### src/rtl/sync_frame_pkg.sv
// -----------------------------------------------------------------------------
// sync_frame_pkg
// Shared types and helpers for the sync_frame_tx serial framer.
//   state_t          : FSM state encoding (idle, sync word, payload, parity,
//                      idle-zero gap)
//   SYNC_PAT_DEFAULT : default 5-bit sync word 11011
//   frame_len()      : number of frame bits (sync + data + optional parity)
//   max3()           : largest of three ints, used to size the bit counter
// -----------------------------------------------------------------------------
package sync_frame_pkg;

  typedef enum logic [2:0] {
    S_IDLE = 3'd0,
    S_SYNC = 3'd1,
    S_DATA = 3'd2,
    S_PAR  = 3'd3,
    S_GAP  = 3'd4
  } state_t;

  localparam logic [4:0] SYNC_PAT_DEFAULT = 5'b11011;

  function automatic int frame_len(input int sync_w, input int data_w,
                                   input int parity_en);
    return sync_w + data_w + ((parity_en != 0) ? 1 : 0);
  endfunction

  function automatic int max3(input int a, input int b, input int c);
    int m;
    m = a;
    if (b > m) m = b;
    if (c > m) m = c;
    return m;
  endfunction

endpackage

### src/rtl/sync_frame_piso.sv
// -----------------------------------------------------------------------------
// sync_frame_piso
// Loadable MSB-first parallel-in / serial-out shift register.
//   clk   : clock, rising edge
//   rst   : asynchronous active-high reset, clears the register
//   load  : capture din (takes priority over shift)
//   shift : move every bit one place toward the MSB, a 0 enters at the LSB
//   din   : parallel word, MSB is the first bit sent
//   msb   : current serial bit, taken straight from the register MSB
//
// Zeros are shifted in at the LSB, so once a full word has been shifted out
// the register is all-zero and msb idles low without any extra gating.
// -----------------------------------------------------------------------------
module sync_frame_piso #(
  parameter int W = 14
) (
  input  logic         clk,
  input  logic         rst,
  input  logic         load,
  input  logic         shift,
  input  logic [W-1:0] din,
  output logic         msb
);

  logic [W-1:0] sreg;

  always_ff @(posedge clk or posedge rst) begin
    if (rst) begin
      sreg <= '0;
    end else if (load) begin
      sreg <= din;
    end else if (shift) begin
      sreg <= sreg << 1;
    end
  end

  assign msb = sreg[W-1];

endmodule

### src/rtl/sync_frame_tx.sv
// -----------------------------------------------------------------------------
// sync_frame_tx
// Serial frame transmitter: sync word, payload (MSB first), optional even
// parity bit, then GAP idle zeros so downstream sync detectors re-arm.
//
// State table
//   state  | meaning
//   S_IDLE | ready for a payload, in_ready=1
//   S_SYNC | sending the SYNC_W sync bits
//   S_DATA | sending the DATA_W payload bits
//   S_PAR  | sending the even-parity bit (only when PARITY_EN=1)
//   S_GAP  | GAP cycles of out=0, out_en=0 before returning to idle
//
// Ports
//   clk        : clock, rising edge
//   rst        : asynchronous active-high reset
//   in_data    : payload, captured only on acceptance
//   in_valid   : payload offered
//   in_ready   : high in S_IDLE, forced low while rst is asserted
//   out        : serial bit (flop), 0 outside a frame
//   out_en     : high while out carries a frame bit (flop)
//   frame_done : one-cycle pulse with the last frame bit (flop)
// -----------------------------------------------------------------------------
module sync_frame_tx
  import sync_frame_pkg::*;
#(
  parameter int                SYNC_W    = 5,
  parameter logic [SYNC_W-1:0] SYNC_PAT  = SYNC_W'(SYNC_PAT_DEFAULT),
  parameter int                DATA_W    = 8,
  parameter int                PARITY_EN = 1,
  parameter int                GAP       = 2
) (
  input  logic              clk,
  input  logic              rst,
  input  logic [DATA_W-1:0] in_data,
  input  logic              in_valid,
  output logic              in_ready,
  output logic              out,
  output logic              out_en,
  output logic              frame_done
);

  localparam int L       = frame_len(SYNC_W, DATA_W, PARITY_EN);
  localparam int CNT_MAX = max3(SYNC_W, DATA_W, GAP);
  localparam int CNT_W   = $clog2(CNT_MAX + 1);

  // Counter reload values: a state lasting N cycles is entered with N-1 and
  // left when the counter reads 0, so it never has to wrap.
  localparam logic [CNT_W-1:0] SYNC_LD = CNT_W'(SYNC_W - 1);
  localparam logic [CNT_W-1:0] DATA_LD = CNT_W'(DATA_W - 1);
  localparam logic [CNT_W-1:0] GAP_LD  = CNT_W'(GAP - 1);

  // State that carries the final frame bit.
  localparam state_t LAST_ST = (PARITY_EN != 0) ? S_PAR : S_DATA;

  if (SYNC_W < 1) begin : g_bad_sync_w
    $error("sync_frame_tx: SYNC_W must be at least 1");
  end
  if (DATA_W < 1) begin : g_bad_data_w
    $error("sync_frame_tx: DATA_W must be at least 1");
  end
  if (GAP < 1) begin : g_bad_gap
    $error("sync_frame_tx: GAP must be at least 1");
  end

  state_t           state, state_d;
  logic [CNT_W-1:0] cnt, cnt_d;
  logic             accept;
  logic             load, shift;
  logic             out_en_d, frame_done_d;
  logic [L-1:0]     frame_word;

  assign accept = in_valid && (state == S_IDLE);

  if (PARITY_EN != 0) begin : g_par
    assign frame_word = {SYNC_PAT, in_data, ^in_data};
  end else begin : g_nopar
    assign frame_word = {SYNC_PAT, in_data};
  end

  // ---------------------------------------------------------------------------
  // State register and bit counter
  // ---------------------------------------------------------------------------
  always_ff @(posedge clk or posedge rst) begin
    if (rst) begin
      state <= S_IDLE;
      cnt   <= '0;
    end else begin
      state <= state_d;
      cnt   <= cnt_d;
    end
  end

  // ---------------------------------------------------------------------------
  // Next-state and counter reload
  // ---------------------------------------------------------------------------
  always_comb begin
    state_d = state;
    cnt_d   = cnt;
    unique case (state)
      S_IDLE: begin
        cnt_d = '0;
        if (accept) begin
          state_d = S_SYNC;
          cnt_d   = SYNC_LD;
        end
      end
      S_SYNC: begin
        if (cnt == '0) begin
          state_d = S_DATA;
          cnt_d   = DATA_LD;
        end else begin
          cnt_d = cnt - 1'b1;
        end
      end
      S_DATA: begin
        if (cnt == '0) begin
          if (PARITY_EN != 0) begin
            state_d = S_PAR;
            cnt_d   = '0;
          end else begin
            state_d = S_GAP;
            cnt_d   = GAP_LD;
          end
        end else begin
          cnt_d = cnt - 1'b1;
        end
      end
      S_PAR: begin
        state_d = S_GAP;
        cnt_d   = GAP_LD;
      end
      S_GAP: begin
        if (cnt == '0) begin
          state_d = S_IDLE;
          cnt_d   = '0;
        end else begin
          cnt_d = cnt - 1'b1;
        end
      end
      default: begin
        state_d = S_IDLE;
        cnt_d   = '0;
      end
    endcase
  end

  // ---------------------------------------------------------------------------
  // Output decode
  // out_en and frame_done are registered from the *next* state so they line
  // up with the bit the shift register presents in the following cycle.
  // ---------------------------------------------------------------------------
  always_comb begin
    load         = accept;
    shift        = (state == S_SYNC) || (state == S_DATA) || (state == S_PAR);
    out_en_d     = (state_d == S_SYNC) || (state_d == S_DATA) ||
                   (state_d == S_PAR);
    frame_done_d = (state_d == LAST_ST) && (cnt_d == '0);
  end

  always_ff @(posedge clk or posedge rst) begin
    if (rst) begin
      out_en     <= 1'b0;
      frame_done <= 1'b0;
    end else begin
      out_en     <= out_en_d;
      frame_done <= frame_done_d;
    end
  end

  assign in_ready = (state == S_IDLE) && !rst;

  // The register is loaded with exactly L bits and shifted once per frame bit,
  // so it is empty (out=0) by the time the gap starts.
  sync_frame_piso #(
    .W (L)
  ) u_piso (
    .clk   (clk),
    .rst   (rst),
    .load  (load),
    .shift (shift),
    .din   (frame_word),
    .msb   (out)
  );

endmodule

### config.mk
export PLATFORM = asap7
export DESIGN_NAME = sync_frame_tx
export DESIGN_NICKNAME = d
export VERILOG_FILES = /design/src/rtl/sync_frame_pkg.sv /design/src/rtl/sync_frame_piso.sv /design/src/rtl/sync_frame_tx.sv
export SDC_FILE = /design/constraint.sdc
export NUM_CORES = 1
export LEC_CHECK = 0
export ABC_AREA = 1
export BUFFER_PORTS_ARGS = -buffer_cell BUFx2_ASAP7_75t_R
export CAP_MARGIN = 5
export CORE_ASPECT_RATIO = 1.25
export CORE_MARGIN = 1
export CORE_UTILIZATION = 45
export CORNER = BC
export DETAILED_ROUTE_END_ITERATION = 10
export GPL_ROUTABILITY_DRIVEN = 0
export PLACE_DENSITY = 0.66
export SLEW_MARGIN = 30
export SYNTH_ARGS = -nofsm -noshare
export SYNTH_HDL_FRONTEND = slang
export SYNTH_HIERARCHICAL = 1
export SYNTH_MINIMUM_KEEP_SIZE = 0
export SYNTH_SLANG_ARGS = --single-unit
### constraint.sdc
# times in ps, capacitances in fF
create_clock -name clk -period 357 [get_ports clk]
set_clock_uncertainty 10 [all_clocks]
set_input_delay 0 -clock clk [delete_from_list [all_inputs] [get_ports clk]]
set_output_delay 0 -clock clk [all_outputs]
set_load 10 [all_outputs]
==> results of run 1 <==
## cell usage after synthesis
library cell  number  share of area
AND2x2             6          0.024
AND3x1             2         0.0079
AND3x4             1         0.0092
AND4x2             2          0.011
AO21x1             2         0.0079
AOI21x1           14          0.074
BUFx12f            1          0.012
BUFx2              1         0.0033
BUFx3              2         0.0079
BUFx6f             2          0.013
DFFASRHQNx1       23           0.39
INVx1             15          0.030
INVx2             12          0.032
INVx4              1         0.0040
NAND2x1            8          0.032
NAND2x2           10          0.066
NAND3x1            1         0.0073
NAND3x2            1          0.013
NOR2x1            17          0.067
NOR2x2             2          0.013
OA21x2             2         0.0092
OAI21x1           17          0.090
OR3x1              2         0.0079
TIEHIx1            2         0.0040
TIELOx1            1         0.0020
XOR2x2             8          0.058
## state kept, by name (all words and copies together) (netlist names)
register	flops
out_en	1
frame_done	1
cnt	4
u_piso/sreg	14
state	3
## power by group through the flow
stage / Clock (mW) / Sequential [mW] / Combinational [mW]
floorplan: 0 / 0.197 / 0.411
global placement: 0 / 0.199 / 0.416
detailed placement: 0 / 0.200 / 0.420
CTS: 0.0446 / 0.197 / 0.433
global route: 0.0478 / 0.200 / 0.452
finish: 0.0439 / 0.197 / 0.430
## metal layers
metal  global-route usage  share of wire
M7                      0              0
M6                      0              0
M5                 0.0168          0.023
M4                 0.0154          0.057
M3                  0.138           0.56
M2                  0.116           0.36
## area by class of cell
type	count	area (sq um)
multi-input cells	95	11.0
clock buffers	4	0.292
repair buffers	42	3.06
inverters	28	1.44
well taps	56	1.63
fillers	293	19.6
tie cells	28	1.22
flip-flops and latches	23	8.72
## per-stage QoR
stage / hold slack (ps) / total power, mW / util / worst slack, ps
global placement: 4.61 / 0.615 / 0.533 / 80.8
global route: 1.23 / 0.700 / 0.583 / 61.7
detailed placement: 5.21 / 0.621 / 0.533 / 78.4
CTS: 1.69 / 0.675 / 0.583 / 76.0
floorplan: -12.6 / 0.608 / - / 153
finish: 1.74 / 0.671 / 0.583 / 72.9
## how the worst max path moves through the flow
stage,startpoint,endpoint,slack (ps)
2_1_floorplan,state[0]$_DFF_PP0_,u_piso/sreg[13]$_DFFE_PP0P_,153
3_3_place_gp,state[0]$_DFF_PP0_,u_piso/sreg[13]$_DFFE_PP0P_,81
3_5_place_dp,state[0]$_DFF_PP0_,u_piso/sreg[12]$_DFFE_PP0P_,78
4_1_cts,state[0]$_DFF_PP0_,u_piso/sreg[12]$_DFFE_PP0P_,76
5_1_grt,state[0]$_DFF_PP0_,u_piso/sreg[13]$_DFFE_PP0P_,62
6_report,state[0]$_DFF_PP0_,u_piso/sreg[12]$_DFFE_PP0P_,73
## logic make-up (layout without fill, tap and decap cells)
family / Yosys count / count (layout) / synth area share
simple gates: 52 / 52 / 0.258
compound gates: 35 / 35 / 0.181
buf+inv: 34 / 74 / 0.102
flops: 23 / 23 / 0.395
xor+xnor: 8 / 8 / 0.0581
other cells: 3 / 28 / 0.00594
## critical path: stages, from the launching register on
cell and delay (ps):
DFFASRHQNx1 69, AND4x2 72, NOR2x2 63, INVx2 26, OAI21x1 13, NAND2x1 9
## repair_timing
action | CTS | global route
setup endpoints to repair | 0 | 0
hold endpoints to repair | 31 | 0
setup buffers | 0 | 0
hold buffers | 28 | 0
==> results.md, run 1 <==
- Grt total ovfl: 0
- Pwr/cell area: 24500 nW/um^2
- DRC violations left: 0
- Finish-stage setup viols: 0
- Root Driver: BUFx2
- Detail Placement HPWL: 271 um
- H-Tree Depth: 1
- Final hold violation count: 0
- Clock share of power: 0.065
- RSZ-0062 raised after global routing: no
- Fin crit period: roughly 280 ps
- CP max FO: 22
- Top Ports: 15
- CP endpoint kind: flip-flop
- Number of DRC markers in iteration 0: 8
- Final slew viol count: 0
- Finished Layout Cells: between 200 and 300
- Worst Hold End: u_piso/sreg[5]$_DFFE_PP0P_
- Die area: 81.2 sq um
- Area delta synth->final: 23.9%
- Fraction of layout cells with a size suffix above 1: 0.414
- Clock Pin Slew Worst Setup and Hold Paths: around 29 ps
- Post-DRT Antenna Nets: 0
- Average instance area after synthesis: 0.142 sq um
- Internal power: roughly 0.33 mW
- Vias per inst: about 5
- Worst r2r path cells: 5
- Layout Nets: roughly 230
- Register share of total power: 0.294
- M3 wire len: a little under 200 um
- Finished Cell Area: roughly 27 sq um
- Worst-case clock buffer depth: 2
- Status: finished clean
- Tot GR Track Use: 0.0597
- Distinct cells, synth: 26
- Most frequent cells in the layout: 46 x BUFx2, 27 x TIEHIx1, 23 x DFFASRHQNx1
- Peak supply drop: 4.24 mV
- Setup Crit Path Kind: flip-flop to flip-flop
- Worst r2r dst: u_piso/sreg[12]$_DFFE_PP0P_
- Min-Delay Path Depth: 6
- DP Area: around 25 sq um
- Fmax: around 3500 MHz
- Post-cts sizing count: 0
- Synth warn: 33
- DR WL M4: ~20 um
- Post-synthesis register bit count: 23
- Most common cell after layout, fill and taps aside: BUFx2
- Detailed Routing Iterations Pass 1: 2
- HP Start: in_data[4]
- Placed cell count: 244
- CTS tree: done
- Switching power of the nets: around 0.34 mW
- Skew-Pair Late Insertion Delay: 36 ps
- Worst-margin pin slew: 96.9 ps
- CP arrival: 299 ps
- Pin count of the biggest net entering global routing: 23
- Sequential area share after synthesis: 0.395
- Worst hold path type: input port to flip-flop
- Die Width: roughly 8.3 um
- Period utilization: 0.796
- Global-route wire length before repair: 630 um
- WL M2: around 130 um
- Vias in the first global route: about 1500
- Rel. slew slack: 0.697
- Core area: roughly 47 sq um
- Wirelength per Cell: roughly 1.3 um
- Rows: 28
- R2r startpoint: state[0]$_DFF_PP0_
- Post-synthesis cell count: ~160
- Flop-to-flop setup slack: roughly 73 ps
- Initial Util: 0.470
- Detailed Route WL: 353 um
- Combinational share of power: 0.641
- Max-capacitance violation count: 0
- Leak: 13.4 nW
- Worst setup SP type: flip-flop
- TNS Setup: 0 ps
- Sw Ratio: 0.509
- Routed vias: 1407
- Clock sinks: 23
- Ant diodes: 0
- CTS buffer count: 3
- Synthesized area: 22.1 sq um
- Worst endpoint required time: around 370 ps
- Number of buffers added on ports: 14
- Die Ht: about 9.8 um
Note: power is estimated with default switching activity, not from simulation.
==> run 2, diff against run 1 <==
- clock period: 357 -> 280 ps (I/O delays scaled with it)
==> results.md, run 2 (synthesized netlist as in run 1, its figures left out) <==
- Pwr/cell area: 32300 nW/um^2 (+32%)
- Top Ports: 15 (unchanged)
- Largest reg by FF count: u_piso/sreg
- Detailed Route WL: 350 um (-0.85%)
- Vias per inst: 4.94 (-3.2%)
- DRC violations left: 0 (unchanged)
- Status: finished clean
- CP max FO: 15 (-32%)
- Max reg flops: 14 (unchanged)
- Fmax: 4290 MHz (+22%)
- Number of buffers added on ports: 14 (unchanged)
- Most frequent cells in the layout: 51 x BUFx2, 27 x TIEHIx1, 23 x DFFASRHQNx1
- H-Tree Depth: 1 (unchanged)
- Placed cell count: 246 (+0.82%)
- Peak supply drop: 6.47 mV (+53%)
- Grt total ovfl: 0 (unchanged)
- Critical Path Source: state[0]$_DFF_PP0_
- DP Area: 25.3 sq um (+0.93%)
- Tot GR Track Use: 0.0600 (+0.000363)
- Initial Util: 0.470 (unchanged)
- Finished Cell Area: 28.2 sq um (+3.0%)
- Post-DRT Antenna Nets: 0 (unchanged)
- Global-route wire length before repair: 627 um (-0.48%)
- Final slew viol count: 0 (unchanged)
- Number of DRC markers in iteration 0: 22 (+14)
- Setup Crit Path Kind: flip-flop to flip-flop
- Fraction of layout cells with a size suffix above 1: 0.434 (+0.0206)
- Detail Placement HPWL: 270 um (-0.15%)
- Period utilization: 0.832 (+0.0358)
- Skew-Pair Late Insertion Delay: 36 ps (about the same)
- Vias in the first global route: 1454 (-0.68%)
- DR WL M4: 16 um (-20%)
- WL M2: 125 um (-0.79%)
- Rel. slew slack: 0.703 (+0.00604)
- Routed vias: 1402 (-0.36%)
- Finished Layout Cells: 284 (+2.9%)
- RSZ-0062 raised after global routing: no
- Worst-margin pin slew: 94.9 ps (-1.93 ps)
- Worst r2r dst: u_piso/sreg[5]$_DFFE_PP0P_
- Layout Nets: 240 (+3.4%)
- Slowest stage delay, CP: 69 ps (-3 ps)
- CP arrival: 258 ps (-40 ps)
- Post-cts sizing count: 0 (unchanged)
- R2r startpoint: state[0]$_DFF_PP0_
- Worst-case clock buffer depth: 2 (unchanged)
- Core area: 46.9 sq um (unchanged)
- Most common cell after layout, fill and taps aside: BUFx2
- Biggest regs: u_piso/sreg (14), cnt (4), state (3)
- Detailed Routing Iterations Pass 1: 2 (unchanged)
- Pin count of the biggest net entering global routing: 16 (-30%)
- Area delta synth->final: 27.7%
- CTS tree: done
- Max-capacitance violation count: 0 (unchanged)
- Wirelength per Cell: 1.23 um (-3.6%)
- Total chip power: 0.912 mW (+36%)
- Worst endpoint required time: 305 ps (-66 ps)
- M3 wire len: 200 um (+1.0%)
- Worst hold path type: input port to flip-flop
- Root Driver: BUFx2
- Worst setup SP type: flip-flop
- Final hold violation count: 0 (unchanged)
- Ant diodes: 0 (unchanged)
- CTS buffer count: 3 (unchanged)
- Flop-to-flop setup slack: 47 ps (-26 ps)
- Rows: 28 (unchanged)
- Leak: 14.0 nW (+4.8%)
- CP endpoint kind: flip-flop
- Crit-path slowest cell: DFFASRHQNx1
- CP endpoint: u_piso/sreg[5]$_DFFE_PP0P_
- Finish-stage setup viols: 0 (unchanged)
- Clock Pin Slew Worst Setup and Hold Paths: 29 ps (about the same)
- Die area: 81.2 sq um (unchanged)
- Fin crit period: 233 ps (-51.3 ps)
- Die Width: 8.26 um (unchanged)
- TNS Setup: 0 ps (unchanged)
- Die Ht: 9.83 um (unchanged)
- Clock sinks: 23 (unchanged)
- Crit-path cells: AND4x2 > NOR2x2 > BUFx6f > NAND2x2 > OAI21x1 > BUFx2
- Worst r2r path cells: 6 (+1)
run 2: worst min path at each step:
stage	start	slack, ps	endpoint	cells after the start
finish	in_data[5]	2	u_piso/sreg[6]$_DFFE_PP0P_	6
global route	in_data[6]	2	u_piso/sreg[7]$_DFFE_PP0P_	6
CTS	in_data[6]	1	u_piso/sreg[7]$_DFFE_PP0P_	6
detailed placement	rst	4	cnt[0]$_DFF_PP0_	2
global placement	rst	4	cnt[0]$_DFF_PP0_	2
floorplan	rst	-13	cnt[0]$_DFF_PP0_	1
run 2: cell type report:
type / count / area, sq um
Inverter: 28 / 1.44
Multi-Input combinational cell: 95 / 11.0
Timing Repair Buffer: 50 / 3.73
Fill cell: 267 / 18.8
Sequential cell: 23 / 8.72
Tie cell: 28 / 1.22
Clock buffer: 4 / 0.452
Tap cell: 56 / 1.63
run 2: where the power goes:
group | leakage, nW | switching [mW] | total (mW) | internal [mW]
sequential | 2.61 | 0.0474 | 0.251 | 0.203
clock | 0.359 | 0.0381 | 0.0770 | 0.0389
combinational | 11.1 | 0.362 | 0.584 | 0.222
run 2: metal layers:
metal,part of all wire,GRT usage,up-vias
M2,0.36,0.120,772
M7,0,0,-
M4,0.046,0.0170,10
M1,-,-,590
M5,0.020,0.0173,0
M6,0,0,0
M3,0.57,0.135,30
run 2: per-stage QoR:
step / setup slack, ps / util / hold WS (ps)
CTS: 49.0 / 0.600 / 1.13
detailed placement: 60.2 / 0.538 / 4.16
global route: 40.7 / 0.600 / 1.51
finish: 47.1 / 0.600 / 2.22
global placement: 63.4 / 0.538 / 3.71
floorplan: 76.4 / - / -12.6
run 2: worst max-delay path: cells and delay by family, from the launching register on:
kind	cells	cell delay, ps
AOI/OAI and AO/OA	1	8
DFF	1	69
buffers and inverters	2	40
and+or+nand+nor	3	98
run 2: timing repair:
| item | CTS | global route |
|---|---|---|
| hold endpoints to repair | 32 | 0 |
| hold buffers | 34 | 0 |
| setup buffers | 0 | 0 |
